$ cat src/rtl/mips_mem_pkg.sv
// Shared definitions for the store path: access-size codes, store FSM states
// and the width of the memory wait counter.
package mips_mem_pkg;

    typedef enum logic [1:0] {
        SZ_BYTE = 2'b00,
        SZ_HALF = 2'b01,
        SZ_WORD = 2'b10,
        SZ_RSVD = 2'b11
    } size_e;

    typedef enum logic [1:0] {
        ST_IDLE  = 2'b00,
        ST_ISSUE = 2'b01,
        ST_DONE  = 2'b10,
        ST_ERR   = 2'b11
    } state_e;

    // Wide enough for any TIMEOUT_CYCLES in 1..255.
    localparam int TMO_W = 8;

endpackage

$ cat src/rtl/store_lane_encoder.sv
// Little-endian lane steering for stores: replicates the narrowed register
// value across the word and selects the byte enables for the target lanes.
module store_lane_encoder
    import mips_mem_pkg::*;
(
    input  size_e       size_i,
    input  logic [1:0]  addr_lo_i,
    input  logic [31:0] data_i,
    output logic [3:0]  be_o,
    output logic [31:0] wdata_o
);

    always_comb begin
        be_o    = 4'b0000;
        wdata_o = 32'h0;
        case (size_i)
            SZ_BYTE: begin
                be_o    = 4'b0001 << addr_lo_i;
                wdata_o = {4{data_i[7:0]}};
            end
            SZ_HALF: begin
                // addr[0] is deliberately ignored: halves always land on a half boundary.
                be_o    = addr_lo_i[1] ? 4'b1100 : 4'b0011;
                wdata_o = {2{data_i[15:0]}};
            end
            SZ_WORD: begin
                be_o    = 4'b1111;
                wdata_o = data_i;
            end
            default: begin
                be_o    = 4'b0000;
                wdata_o = 32'h0;
            end
        endcase
    end

endmodule

$ cat src/rtl/store_narrower.sv
// Narrows SB/SH/SW stores onto a 32-bit memory write port with timeout.
// Define STORE_MISALIGN_TRAP_EN to reject misaligned half/word stores.
module store_narrower
    import mips_mem_pkg::*;
#(
    parameter int TIMEOUT_CYCLES = 16
) (
    input  logic        clock,
    input  logic        reset_n,
    input  logic        req_valid,
    output logic        req_ready,
    input  logic [31:0] req_addr,
    input  logic [31:0] req_data,
    input  logic [1:0]  req_size,
    output logic        mem_valid,
    input  logic        mem_ready,
    output logic [31:0] mem_addr,
    output logic [31:0] mem_wdata,
    output logic [3:0]  mem_be,
    output logic        done,
    output logic        err_misalign,
    output logic        err_timeout
);

    localparam logic [TMO_W-1:0] TMO_LIMIT = TMO_W'(TIMEOUT_CYCLES);

    state_e             state_q, state_d;
    logic [TMO_W-1:0]   cnt_q, cnt_d;
    logic               tmo_q, tmo_d;
    logic [31:0]        addr_q, wdata_q;
    logic [3:0]         be_q;
    logic [3:0]         enc_be;
    logic [31:0]        enc_wdata;
    logic               accept;
    logic               reject;
    size_e              size_in;

    assign size_in = size_e'(req_size);

    store_lane_encoder u_enc (
        .size_i    (size_in),
        .addr_lo_i (req_addr[1:0]),
        .data_i    (req_data),
        .be_o      (enc_be),
        .wdata_o   (enc_wdata)
    );

    always_comb begin
        reject = (size_in == SZ_RSVD);
`ifdef STORE_MISALIGN_TRAP_EN
        if (size_in == SZ_HALF && req_addr[0])
            reject = 1'b1;
        if (size_in == SZ_WORD && req_addr[1:0] != 2'b00)
            reject = 1'b1;
`endif
    end

    assign accept = req_valid && req_ready;

    always_comb begin
        state_d = state_q;
        cnt_d   = cnt_q;
        tmo_d   = tmo_q;
        case (state_q)
            ST_IDLE: begin
                if (accept) begin
                    state_d = reject ? ST_ERR : ST_ISSUE;
                    cnt_d   = TMO_W'(1);
                    tmo_d   = 1'b0;
                end
            end
            ST_ISSUE: begin
                // A late mem_ready on the limit cycle still wins over the timeout.
                if (mem_ready) begin
                    state_d = ST_DONE;
                end else if (cnt_q == TMO_LIMIT) begin
                    state_d = ST_DONE;
                    tmo_d   = 1'b1;
                end else begin
                    cnt_d = cnt_q + 1'b1;
                end
            end
            default: state_d = ST_IDLE;
        endcase
    end

    always_ff @(posedge clock) begin
        if (!reset_n) begin
            state_q <= ST_IDLE;
            cnt_q   <= '0;
            tmo_q   <= 1'b0;
            addr_q  <= 32'h0;
            wdata_q <= 32'h0;
            be_q    <= 4'b0000;
        end else begin
            state_q <= state_d;
            cnt_q   <= cnt_d;
            tmo_q   <= tmo_d;
            if (accept && !reject) begin
                addr_q  <= {req_addr[31:2], 2'b00};
                wdata_q <= enc_wdata;
                be_q    <= enc_be;
            end
        end
    end

    assign req_ready    = (state_q == ST_IDLE) && reset_n;
    assign mem_valid    = (state_q == ST_ISSUE);
    assign mem_addr     = addr_q;
    assign mem_wdata    = wdata_q;
    assign mem_be       = be_q;
    assign done         = (state_q == ST_DONE) || (state_q == ST_ERR);
    assign err_misalign = (state_q == ST_ERR);
    assign err_timeout  = (state_q == ST_DONE) && tmo_q;

endmodule

$ cat config.mk
export PLATFORM = asap7
export DESIGN_NAME = store_narrower
export DESIGN_NICKNAME = d
export VERILOG_FILES = /design/src/rtl/mips_mem_pkg.sv /design/src/rtl/store_lane_encoder.sv /design/src/rtl/store_narrower.sv
export SDC_FILE = /design/constraint.sdc
export NUM_CORES = 1
export LEC_CHECK = 0
export ABC_AREA = 1
export BUFFER_PORTS_ARGS = -buffer_cell BUFx3_ASAP7_75t_R
export CAP_MARGIN = 20
export CORE_UTILIZATION = 55
export CORNER = TC
export CTS_BUF_LIST = BUFx4_ASAP7_75t_R
export CTS_CLUSTER_DIAMETER = 8
export CTS_CLUSTER_SIZE = 28
export DETAILED_ROUTE_END_ITERATION = 7
export PLACE_DENSITY = 0.88
export SYNTH_ARGS = -nofsm -noshare
export SYNTH_HDL_FRONTEND = slang
export SYNTH_HIERARCHICAL = 1
export SYNTH_MINIMUM_KEEP_SIZE = 0
export SYNTH_SLANG_ARGS = --single-unit
$ cat constraint.sdc
# times in ps, capacitances in fF
create_clock -name clock -period 760 [get_ports clock]
set_input_delay 38 -clock clock [delete_from_list [all_inputs] [get_ports clock]]
set_output_delay 38 -clock clock [all_outputs]
set_load 1 [all_outputs]
# == Word level (Yosys, flattened, before mapping) ==
# Cells that the tools add are included.
# classes
n_addsub,1
mul,0
n_div,0
n_lt_le_gt_ge,0
eq_ne,12
shift,1
n_mux,16
n_bitwise,0
reduce_logical,12
# ops
op,n
case mux 32 bit (3 select lines),1
two-way mux 8 bit,3
case mux 8 bit (2 select lines),1
case mux 4 bit (3 select lines),1
"adder 8 x 1 -> 8 bit, second input constant",1
"== test 2 bit, second input constant",4
"== test 8 x 5 -> 1 bit, second input constant",1
two-way mux 2 bit,4
AND reduction 4 bit,2
"inequality test 2 bit, second input constant",3
"== test 2 x 1 -> 1 bit, second input constant",2
logical AND 1 bit,4
zero test 2 bit,2
two-way mux 4 bit,1
case mux 2 bit (2 select lines),1
"left shift 1 x 2 -> 4 bit, first input constant",1
two-way mux 1 bit,3
"inequality test 3 x 1 -> 1 bit, second input constant",1
"inequality test 2 x 1 -> 1 bit, second input constant",1
case mux 1 bit (2 select lines),1
AND reduction 2 bit,1
nonzero test 2 bit,1
zero test 1 bit,1
logical OR 1 bit,1
# word_totals
ff_bits,77
latch_bits,0
mem_bits_rw,0
rom_bits,0
input_bits,70
wordCells,48
memories,0

# == Depth between registers and ports, before layout ==
# Gate-level depths: netlist (run 1).
# logic_depth
ltp_word,5
depth_mapped,8
mapped_depth_nobuf,7

# == By module ==
# The synthesis (run 1) kept the hierarchy.
# by_module_without_submodules
mod,n_inst,cells_per_inst,area_per_inst_um2
store_narrower,1,449,52.386
store_lane_encoder,1,94,10.410

# == Worst setup path before layout (run 1) ==
# No wires, ideal clock.
# synth_path
path_type,flip-flop to flip-flop
start,reg state_q[0]
end,reg addr_q[19] (netlist: mem_addr[19])
t_arrival_ps,235.1
required_time_ps,742.0
setup_slack_ps,506.9
stages_incl_launch_ff,8
synth_period_minus_slack_ps,253.1
path_cell_list,DFFHQNx1 -> AND3x4 -> NAND2x2 -> NOR2x2 -> BUFx4f -> BUFx6f -> AOI21x1 -> OA21x2
# synth_between
elab_chain_cells,4
# synth_lines
item,line_no,text
from (decl),store_narrower.sv:27,"state_e state_q, state_d;"
from (signal assigned),store_narrower.sv:96,state_q <= state_d;
zero test 2 bit,store_narrower.sv:107,assign req_ready = (state_q == ST_IDLE) && reset_n;
logical AND 1 bit,store_narrower.sv:107,
named net req_ready,store_narrower.sv:11,"output logic req_ready,"
logical AND 1 bit,store_narrower.sv:58,assign accept = req_valid && req_ready;
logical AND 1 bit,store_narrower.sv:99,if (accept && !reject) begin
to (signal assigned),store_narrower.sv:100,"addr_q <= {req_addr[31:2], 2'b00};"
to (decl),store_narrower.sv:30,"logic [31:0] addr_q, wdata_q;"
# The timed path passes the listed nets, and every way through them passes these cells.
# A chain may end at the register's enable or synchronous reset.

# == Worst setup path in the final report (run 1) ==
# layout_path
start,reg state_q[0]
end,reg addr_q[10] (netlist: mem_addr[10])
# layout_between
elab_chain_cells,4
# layout_lines
item,line_no
zero test 2 bit,store_narrower.sv:107
logical AND 1 bit,store_narrower.sv:107
logical AND 1 bit,store_narrower.sv:58
logical AND 1 bit,store_narrower.sv:99
# Every way passes these cells.

==> run metrics, run 1 <==
I/O pin count=around 140; nets=739; Slew HR=0.324; Simple-Gate Fraction of Synth Area=0.160; fin area=76.4 um2; die width=~13 um; routability congestion estimate=0.562; synth unique cells=27; DRT Pass-1 Iters=3; Critical Path Sink Type=flip-flop; M3 routed WL=581 um; Worst-Margin Slew=216 ps; Synth area leaders=DFFHQNx1 (36%), AOI21x1 (16%), OA21x2 (12%), INVx1 (11%), NAND3x1 (6.4%); initial drt markers=77; # Max-Cap Violations=0; Worst setup SP type=flip-flop; clk slew on worst S/H paths=25 ps; R2R depth=6; xor and xnor area share after synthesis=0.00255; HP Class=input port to flip-flop; capturing point of the worst reg2reg path=mem_addr[10]$_SDFFE_PN0P_; crit path time final=390 ps; r2r startpoint=state_q[0]$_SDFFE_PN0P_; Synth Cell Area=62.8 um2; Core Rows=39; CP required=811 ps; area of the core=112 um2; Initial Util=0.561; fmax=between 2000 and 3000 MHz; Final Cycle Share=0.513; share of layout cells above drive strength 1=0.384; warnings from Yosys=33; CTS Root Buffer Type=BUFx4; drt total wl=1.23 mm; die height=12.7 um; Skew-Pair Late Insertion Delay=between 60 and 70 ps; CTS sink cnt=a little under 80; hpwl dp=about 970 um; Gates resized, CTS repair=0; port buffer count=140; post-route ant nets=0; post-detailed-route wirelength per cell=1.64 um; Die ar.=between 150 and 200 um2; Pwr per Cell Area=~3600 nW/um2; post-synthesis adder-cell area fraction=0; final setup fails=0; RSZ-0062 raised after global routing=no; CTS tree=built; final global-route overflow total=0; first-pass GRT wire length=2.00 mm; post-synthesis sequential element count=77; Tot GR Track Use=0.0940; Hold Path Sink=mem_addr[16]$_SDFFE_PN0P_; Slew Viols, Final=0; Post-Syn Instances=between 500 and 600; TNS Setup=0 ps; main combinational cell family by area after synthesis=compound AO/OA/AOI/OAI gates; HP Start=req_addr[16]; placed inst area=roughly 75 um2; WL M4=about 110 um; Leak=between 0.06 and 0.07 uW; Syn Area/Cell=about 0.12 um2; Compound-Gate Fraction of Synth Area=0.321; CP max FO=84; M2 Wirelength=471 um; area growth from synthesis to layout=21.7%; reg2reg setup slack=roughly 370 ps; via count=roughly 4600; Synth top area share=0.358; sequential area share after synthesis=0.358; clock skew=a little under 4 ps; vias in the first global route=4529; Worst EP arrival=between 400 and 500 ps; H-tree levels=3; DR DRC count=0; Hold Path Depth=4; final core occ=0.682; CTS Buf Count=9; status=finished, final reports clean; Hold Fails Final Rpt=0; area leader, netlist=DFFHQNx1; pin count of the biggest net entering global routing=85; Via density=around 6; Max clock buf depth=2; n_diodes=0; Setup CP Type=flip-flop to flip-flop; Max IR drop VDD=1.76 mV
-- area by class of cell --
cell class,count,area [um2]
clock buffers,10,1.02
clock inverters,6,0.467
fillers,595,35.6
inverters,159,7.06
multi-input cells,275,30.3
flip-flops and latches,77,22.5
well taps,78,2.27
tie cells,2,0.0875
repair buffers,145,12.7
-- layout by cell type, fill, tap and decap left out --
master    instances
AND2x2           12
AND3x1            2
AND3x4            1
AND4x1            1
AO21x1           12
AOI21x1          84
BUFx2             3
BUFx3           141
BUFx4            10
BUFx6f            1
DFFHQNx1         77
INVx1           155
INVx2             2
INVx3             6
INVx4             1
INVx5             1
NAND2x1          25
NAND2x2           1
NAND3x1          25
NOR2x1           16
NOR2x2            3
NOR3x1            1
OA21x2           75
OAI21x1          14
OR2x2             1
OR3x1             1
TIELOx1           2
XNOR2x2           1
-- power breakdown --
| group | total [uW] | internal (uW) | switching [uW] |
|---|---|---|---|
| Combinational | 73.4 | 35.2 | 38.1 |
| Sequential | 133 | 130 | 2.88 |
| Clock | 70.1 | 27.0 | 43.1 |
| Total | 277 | 193 | 84.1 |
-- stage by stage --
stage	setup slack, ps	hold WS (ps)	std cells	total power [uW]
floorplan	507	58.1	544	189
CTS	377	3.17	750	278
detailed placement	376	67.6	733	212
global route	360	0.353	752	286
finish	370	4.41	752	277
global placement	381	66.4	733	211
-- critical path: stages (launching register included) --
cell	delay, ps
DFFHQNx1	76
AND3x4	42
NAND2x2	22
NOR2x2	79
BUFx6f	79
AOI21x1	27
OA21x2	28
-- layer usage --
metal  part of all wire  vias up  global-route usage
M2                 0.38     2343               0.210
M6                    0        0                   0
M3                 0.47      292               0.179
M5                0.061        2              0.0398
M7                    0        -                   0
M4                0.086       97              0.0324
M1                    -     1908                   -
-- cell families after synthesis --
logic type | Yosys count
flip-flops | 77
other | 1
buffers and inverters | 190
AND/OR/NAND/NOR | 89
XOR/XNOR | 1
AO/OA/AOI/OAI | 185
-- cells in the mapped netlist --
master and count:
INVx1 156, AOI21x1 84, DFFHQNx1 77, OA21x2 75, NAND2x1 25, NAND3x1 25, BUFx2 19, NOR2x1 16
OAI21x1 14, AND2x2 12, AO21x1 12, BUFx3 5, BUFx6f 5, NOR2x2 3, AND3x1 2, INVx3 2
AND3x4 1, AND4x1 1, BUFx12f 1, BUFx4f 1, INVx2 1, NAND2x2 1, NOR3x1 1, OR2x2 1
OR3x1 1, TIELOx1 1, XNOR2x2 1
-- registers in the layout, summed over array words and instances (netlist names) --
signal,count
mem_addr,30
mem_be,4
state_q,2
tmo_q,1
mem_wdata,32
cnt_q,8
-- worst max-delay path by stage --
stage	startpoint	end	slack (ps)	cells after the start
after global placement	state_q[0]$_SDFFE_PN0P_	mem_addr[29]$_SDFFE_PN0P_	381	6
after CTS	state_q[0]$_SDFFE_PN0P_	mem_addr[10]$_SDFFE_PN0P_	377	6
after global routing	state_q[0]$_SDFFE_PN0P_	mem_addr[24]$_SDFFE_PN0P_	360	6
final	state_q[0]$_SDFFE_PN0P_	mem_addr[10]$_SDFFE_PN0P_	370	6
after detailed placement	state_q[0]$_SDFFE_PN0P_	mem_addr[10]$_SDFFE_PN0P_	376	6
after floorplan	state_q[0]$_SDFFE_PN0P_	mem_addr[19]$_SDFFE_PN0P_	507	7
-- repair_timing --
item | in CTS | in global routing
setup buffers | 0 | 0
endpoints found under the setup margin | 0 | 0
hold buffers | 1 | 2
endpoints found under the hold margin | 1 | 2
Note: power is estimated with default switching activity, not from simulation.
==> run 2: changes to the inputs <==
- ABC_AREA: 1 -> 0
- CORE_UTILIZATION: 55 -> 54
- clock period: 760 -> 390 ps (I/O delays scaled with it)
==> run metrics, run 2 <==
Hold Path Depth=3 (was 4); port buffer count=140 (unchanged); Final Cycle Share=0.789 (was 0.513); WL M4=201 um (was 106 um); area growth from synthesis to layout=29.0% (was 21.7%); Largest stage delay, worst path=79 ps (about the same); Slew HR=0.650 (was 0.324); HP Class=input port to flip-flop (unchanged); via count=5143 (was 4642); drt total wl=1.42 mm (was 1.23 mm); routability congestion estimate=0.534 (was 0.562); initial drt markers=57 (was 77); Worst setup SP type=flip-flop (unchanged); Crit-path slowest cell=AND4x2 (was BUFx6f); Critical Path Sink Type=flip-flop (unchanged); Most used DFF post-synth=DFFHQNx1 (unchanged); synth unique cells=32 (was 27); Post-synth ARST share=0 (unchanged); # Max-Cap Violations=0 (unchanged); hold buffer count at cts=30 (was 1); pin count of the biggest net entering global routing=46 (was 85); first-pass GRT wire length=2.16 mm (was 2.00 mm); Initial Util=0.549 (was 0.561); placed inst area=69.7 um2 (was 74.7 um2); post-route ant nets=0 (unchanged); RSZ-0062 raised after global routing=no (unchanged); Leak=0.0739 uW (was 0.0691 uW); CP max FO=43 (was 84); final setup fails=0 (unchanged); Worst-Margin Slew=112 ps (was 216 ps); crit path time final=308 ps (was 390 ps); fillcell total=540 (was 595); CTS Buf Count=9 (unchanged); CP Buf/Inv Count=2 (was 1); share of layout cells above drive strength 1=0.556 (was 0.384); Skew-Pair Late Insertion Delay=62 ps (was 64 ps); M2 Wirelength=481 um (was 471 um); sequential area share after synthesis=0.387 (was 0.358); multi-input logic area=28.4 um2 (was 30.3 um2); Die ar.=153 um2 (was 161 um2); fmax=3250 MHz (was 2570 MHz); clk slew on worst S/H paths=25 ps (about the same); critical-path cell list=BUFx3, AND4x2, NAND2x1, BUFx3, OA211x2 (was AND3x4, NAND2x2, NOR2x2, BUFx6f, AOI21x1, OA21x2); Syn Area/Cell=0.123 um2 (was 0.116 um2); warnings from Yosys=33 (unchanged); Setup CP Type=flip-flop to flip-flop (unchanged); nets=712 (was 739); fin area=74.9 um2 (was 76.4 um2); CP required=448 ps (was 811 ps); Synth Cell Area=58.1 um2 (was 62.8 um2); Via density=7.11 (was 6.17); area leader, netlist=DFFHQNx1 (unchanged); Synth area leaders=DFFHQNx1 (39%), OA211x2 (14%), AO21x1 (13%), INVx1 (5.9%), AO22x2 (5.5%) (was DFFHQNx1 (36%), AOI21x1 (16%), OA21x2 (12%), INVx1 (11%), NAND3x1 (6.4%)); Slew Viols, Final=0 (unchanged); Max clock buf depth=2 (unchanged); final global-route overflow total=0 (unchanged); die width=12.4 um (was 12.7 um); M3 routed WL=661 um (was 581 um); post-detailed-route wirelength per cell=1.97 um (was 1.64 um); hold slack final=2.47 ps (was 4.41 ps); clock skew=4.16 ps (was 3.91 ps); Max IR drop VDD=3.41 mV (was 1.76 mV); status=finished, final reports clean (unchanged); DR DRC count=0 (unchanged); max reg flops=32 (unchanged); final core occ=0.708 (was 0.682); most frequent cell after synthesis=AO21x1 (was INVx1); Reg area=22.5 um2 (unchanged); Tot GR Track Use=0.109 (was 0.0940); capturing point of the worst reg2reg path=mem_wdata[29]$_SDFFE_PN0P_ (was mem_addr[10]$_SDFFE_PN0P_); n_diodes=0 (unchanged); synth cell count leaders=AO21x1 (83), INVx1 (78), DFFHQNx1 (77) (was INVx1 (156), AOI21x1 (84), DFFHQNx1 (77)); Post-CTS Setup Bufs=0 (unchanged); CTS Root Buffer Type=BUFx4 (unchanged); Gates resized, CTS repair=0 (unchanged); vias in the first global route=4800 (was 4529); HP Start=req_data[17] (was req_addr[16]); CTS sink cnt=77 (unchanged); Synth top area share=0.387 (was 0.358); most frequent cells in the layout=BUFx3 (146), AO21x1 (83), INVx1 (78), DFFHQNx1 (77), OA211x2 (71) (was INVx1 (155), BUFx3 (141), AOI21x1 (84), DFFHQNx1 (77), OA21x2 (75)); reg2reg setup slack=82 ps (was 370 ps); area of the core=106 um2 (was 112 um2); post-synthesis sequential element count=77 (unchanged); DRT Pass-1 Iters=4 (was 3); commonest non-fill, non-tap cell in the layout=BUFx3 (was INVx1); Post-Syn Instances=474 (was 543); r2r startpoint=state_q[1]$_SDFFE_PN0P_ (was state_q[0]$_SDFFE_PN0P_); kind of cell adding the most delay to the critical path=simple AND/OR/NAND/NOR gates (unchanged); most frequent CP cell=BUFx3; Hold Fails Final Rpt=0 (unchanged); TNS Setup=0 ps (unchanged); die height=12.4 um (was 12.7 um); Core Rows=38 (was 39); Worst EP arrival=365 ps (was 440 ps); Hold Path Sink=mem_wdata[17]$_SDFFE_PN0P_ (was mem_addr[16]$_SDFFE_PN0P_); R2R depth=5 (was 6); H-tree levels=3 (unchanged); hpwl dp=996 um (was 973 um); I/O pin count=143 (unchanged); CTS tree=built (unchanged); Pwr per Cell Area=7250 nW/um2 (was 3620 nW/um2)
==> run 2: cell types whose count changed after synthesis, moves of 6 or more <==
cell | before | now
AND3x1 | 2 | 10
NAND3x1 | 25 | 0
AOI21x1 | 84 | 3
OA21x2 | 75 | 9
INVx1 | 156 | 78
OA211x2 | 0 | 71
OAI21x1 | 14 | 0
AO32x1 | 0 | 6
AO21x1 | 12 | 83
AND2x2 | 12 | 32
BUFx3 | 5 | 14
AO22x2 | 0 | 22
NOR2x1 | 16 | 6
NAND2x1 | 25 | 8
==> run 2: cells by family after synthesis <==
logic type,after synthesis,synth area share
DFF,77,0.387
buffers and inverters,123,0.123
other,1,0.000753
and+or+nand+nor,76,0.124
AOI/OAI and AO/OA,197,0.365
==> run 2: worst register-to-register path, stage delays in order, from the launching register on <==
cell and delay, ps:
DFFHQNx1 53, BUFx3 32, AND4x2 79, NAND2x1 29
BUFx3 50, OA211x2 61
==> run 2: routing by layer <==
metal,GRT usage,share of wire
M2,0.237,0.34
M5,0.0444,0.055
M6,0,0
M4,0.0432,0.14
M3,0.210,0.46
M7,0,0
==> run 2: final cells by class <==
cell class	count	share of cell area
clock inverters	5	0.00448
flip-flops and latches	77	0.300
tie cells	2	0.00117
well taps	76	0.0296
clock buffers	11	0.0150
repair buffers	198	0.222
inverters	81	0.0483
multi-input cells	273	0.380
==> run 2: worst max path at each step <==
stage	from	endpoint	slack (ps)	cells after the start
after floorplan	state_q[0]$_SDFFE_PN0P_	mem_addr[10]$_SDFFE_PN0P_	154	5
after global routing	state_q[1]$_SDFFE_PN0P_	mem_addr[18]$_SDFFE_PN0P_	77	5
final	state_q[1]$_SDFFE_PN0P_	mem_wdata[29]$_SDFFE_PN0P_	82	5
after global placement	state_q[1]$_SDFFE_PN0P_	mem_addr[5]$_SDFFE_PN0P_	101	5
after detailed placement	reset_n	mem_addr[21]$_SDFFE_PN0P_	98	5
after CTS	state_q[1]$_SDFFE_PN0P_	mem_addr[20]$_SDFFE_PN0P_	93	5
==> run 2: metrics by stage <==
stage | power (uW) | std cells | worst slack, ps
floorplan | 364 | 475 | 154
global placement | 406 | 656 | 101
detailed placement | 408 | 656 | 98.3
CTS | 540 | 702 | 92.5
global route | 559 | 723 | 77.0
finish | 543 | 723 | 82.3
==> run 2: power by group <==
part	switching, uW	internal, uW	total [uW]
sequential	5.65	255	260
combinational	61.8	86.2	148
clock	79.8	54.7	134
total	147	396	543
==> run 3: changes to the inputs <==
- clock period: 390 -> 290 ps (I/O delays scaled with it)
==> run metrics, run 3 (same netlist as run 2, synthesis figures left out) <==
Setup WS pre-CTS=51.6 ps (was 98.3 ps); die height=12.4 um (unchanged); critical-path cell list=AND4x1, AND5x2, OA21x2, AO32x1 (was BUFx3, AND4x2, NAND2x1, BUFx3, OA211x2); I/O pin count=143 (unchanged); Post-CTS Setup Bufs=0 (unchanged); sw frac=0.276 (was 0.271); area growth from synthesis to layout=32.4% (was 29.0%); max reg flops=32 (unchanged); die width=12.4 um (unchanged); Reg area=22.5 um2 (unchanged); H-tree levels=3 (unchanged); Max clock buf depth=2 (unchanged); share of layout cells above drive strength 1=0.574 (was 0.556); drt total wl=1.45 mm (was 1.42 mm); CTS Buf Count=9 (unchanged); multi-input logic area=28.4 um2 (unchanged); Core Rows=38 (unchanged); share of power burned in registers=0.476 (was 0.480); Skew-Pair Late Insertion Delay=62 ps (about the same); Setup CP Type=flip-flop to flip-flop (unchanged); Pwr per Cell Area=9550 nW/um2 (was 7250 nW/um2); Tot GR Track Use=0.113 (was 0.109); clk slew on worst S/H paths=24 ps (was 25 ps); TNS Setup=0 ps (unchanged); Clock Power Share=0.243 (was 0.248); first-pass GRT wire length=2.26 mm (was 2.16 mm); area of the core=106 um2 (unchanged); Hold Fails Final Rpt=0 (unchanged); initial drt markers=162 (was 57); fillcell total=490 (was 540); DR DRC count=0 (unchanged); CP max FO=7 (was 43); Net Sw Power=202 uW (was 147 uW); port buffer count=140 (unchanged); nets=738 (was 712); Initial Util=0.549 (unchanged); Leak=0.0760 uW (was 0.0739 uW); crit path time final=241 ps (was 308 ps); uppermost routed layer=M5 (unchanged); most frequent cells in the layout=BUFx3 (145), AO21x1 (83), INVx1 (78), DFFHQNx1 (77), BUFx2 (76) (was BUFx3 (146), AO21x1 (83), INVx1 (78), DFFHQNx1 (77), OA211x2 (71)); post-route ant nets=0 (unchanged); Die ar.=153 um2 (unchanged); M2 Wirelength=477 um (was 481 um); Crit-path slowest cell=DFFHQNx1 (was AND4x2); Critical Path Sink Type=flip-flop (unchanged); Largest stage delay, worst path=81 ps (was 79 ps); post-detailed-route wirelength per cell=1.93 um (was 1.97 um); Gate power share=0.281 (was 0.273); Slew Viols, Final=0 (unchanged); routability congestion estimate=0.552 (was 0.534); final global-route overflow total=0 (unchanged); Via density=6.99 (was 7.11); DRT Pass-1 Iters=6 (was 4); reg2reg setup slack=49 ps (was 82 ps); via count=5234 (was 5143); CP required=340 ps (was 448 ps); Pint=532 uW (was 396 uW); status=finished, final reports clean (unchanged); CTS tree=built (unchanged); vias in the first global route=4954 (was 4800); Worst setup SP type=flip-flop (unchanged); Max IR drop VDD=4.51 mV (was 3.41 mV); setup ws final=49.1 ps (was 82.3 ps); Final Cycle Share=0.831 (was 0.789); commonest non-fill, non-tap cell in the layout=BUFx3 (unchanged); n_diodes=0 (unchanged); Slew HR=0.652 (was 0.650); CTS Root Buffer Type=BUFx4 (unchanged); hpwl dp=981 um (was 996 um); fmax=4150 MHz (was 3250 MHz); Cells after DPL=657 (was 656); # Max-Cap Violations=0 (unchanged); Worst-Margin Slew=111 ps (was 112 ps); CTS sink cnt=77 (unchanged); M3 routed WL=691 um (was 661 um); HP Class=input port to flip-flop (unchanged); clock skew=3.95 ps (was 4.16 ps); Worst EP arrival=291 ps (was 365 ps); RSZ-0062 raised after global routing=no (unchanged); pin count of the biggest net entering global routing=67 (was 46); fin cells=749 (was 723); WL M4=194 um (was 201 um); final setup fails=0 (unchanged)
## run 3: final timing paths
path	endpoint	start	depth (start not counted)
max	cnt_q[2]$_SDFFE_PN0P_	cnt_q[0]$_SDFFE_PN0P_	4
min	mem_wdata[0]$_SDFFE_PN0P_	req_data[0]	3
max reg2reg	cnt_q[2]$_SDFFE_PN0P_	cnt_q[0]$_SDFFE_PN0P_	4
min reg2reg	cnt_q[0]$_SDFFE_PN0P_	cnt_q[0]$_SDFFE_PN0P_	1
## run 3: stage by stage
| step | hold slack (ps) | power [uW] | instance area (um2) | utilization |
|---|---|---|---|---|
| 2_1_floorplan | 33.9 | 489 | 58.1 | - |
| 3_3_place_gp | 48.9 | 547 | 69.9 | 0.661 |
| 3_5_place_dp | 49.1 | 550 | 69.9 | 0.661 |
| 4_1_cts | 0.0502 | 733 | 76.4 | 0.722 |
| 5_1_grt | 0.0211 | 754 | 76.9 | 0.727 |
| 6_report | 2.42 | 734 | 76.9 | 0.727 |
## run 3: routing by layer
layer	track usage	vias up
M2	0.243	2664
M6	0	0
M3	0.224	449
M7	0	-
M1	-	2035
M5	0.0471	0
M4	0.0384	86
## run 3: power groups by stage
stage	Clock, uW	Combinational, uW	Sequential (uW)
after floorplan	0	127	362
after global placement	0	185	362
after detailed placement	0	187	363
after CTS	179	204	350
after global routing	188	215	351
final	178	206	350
## run 3: timing repair
item / in CTS / in global routing
hold endpoints to repair: 39 / 7
hold buffers: 69 / 7
resized for setup: 0 / 0
## run 3: layout make-up
cell class / count / share of cell area
Clock buffer: 10 / 0.0133
Clock inverter: 6 / 0.00512
Inverter: 81 / 0.0470
Multi-Input combinational cell: 273 / 0.370
Sequential cell: 77 / 0.292
Tap cell: 76 / 0.0288
Tie cell: 2 / 0.00114
Timing Repair Buffer: 224 / 0.243
## run 3: critical path, delay by kind of cell (launching register included)
family | cells | cell delay [ps]
compound gates | 2 | 55
flops | 1 | 81
simple gates | 2 | 91
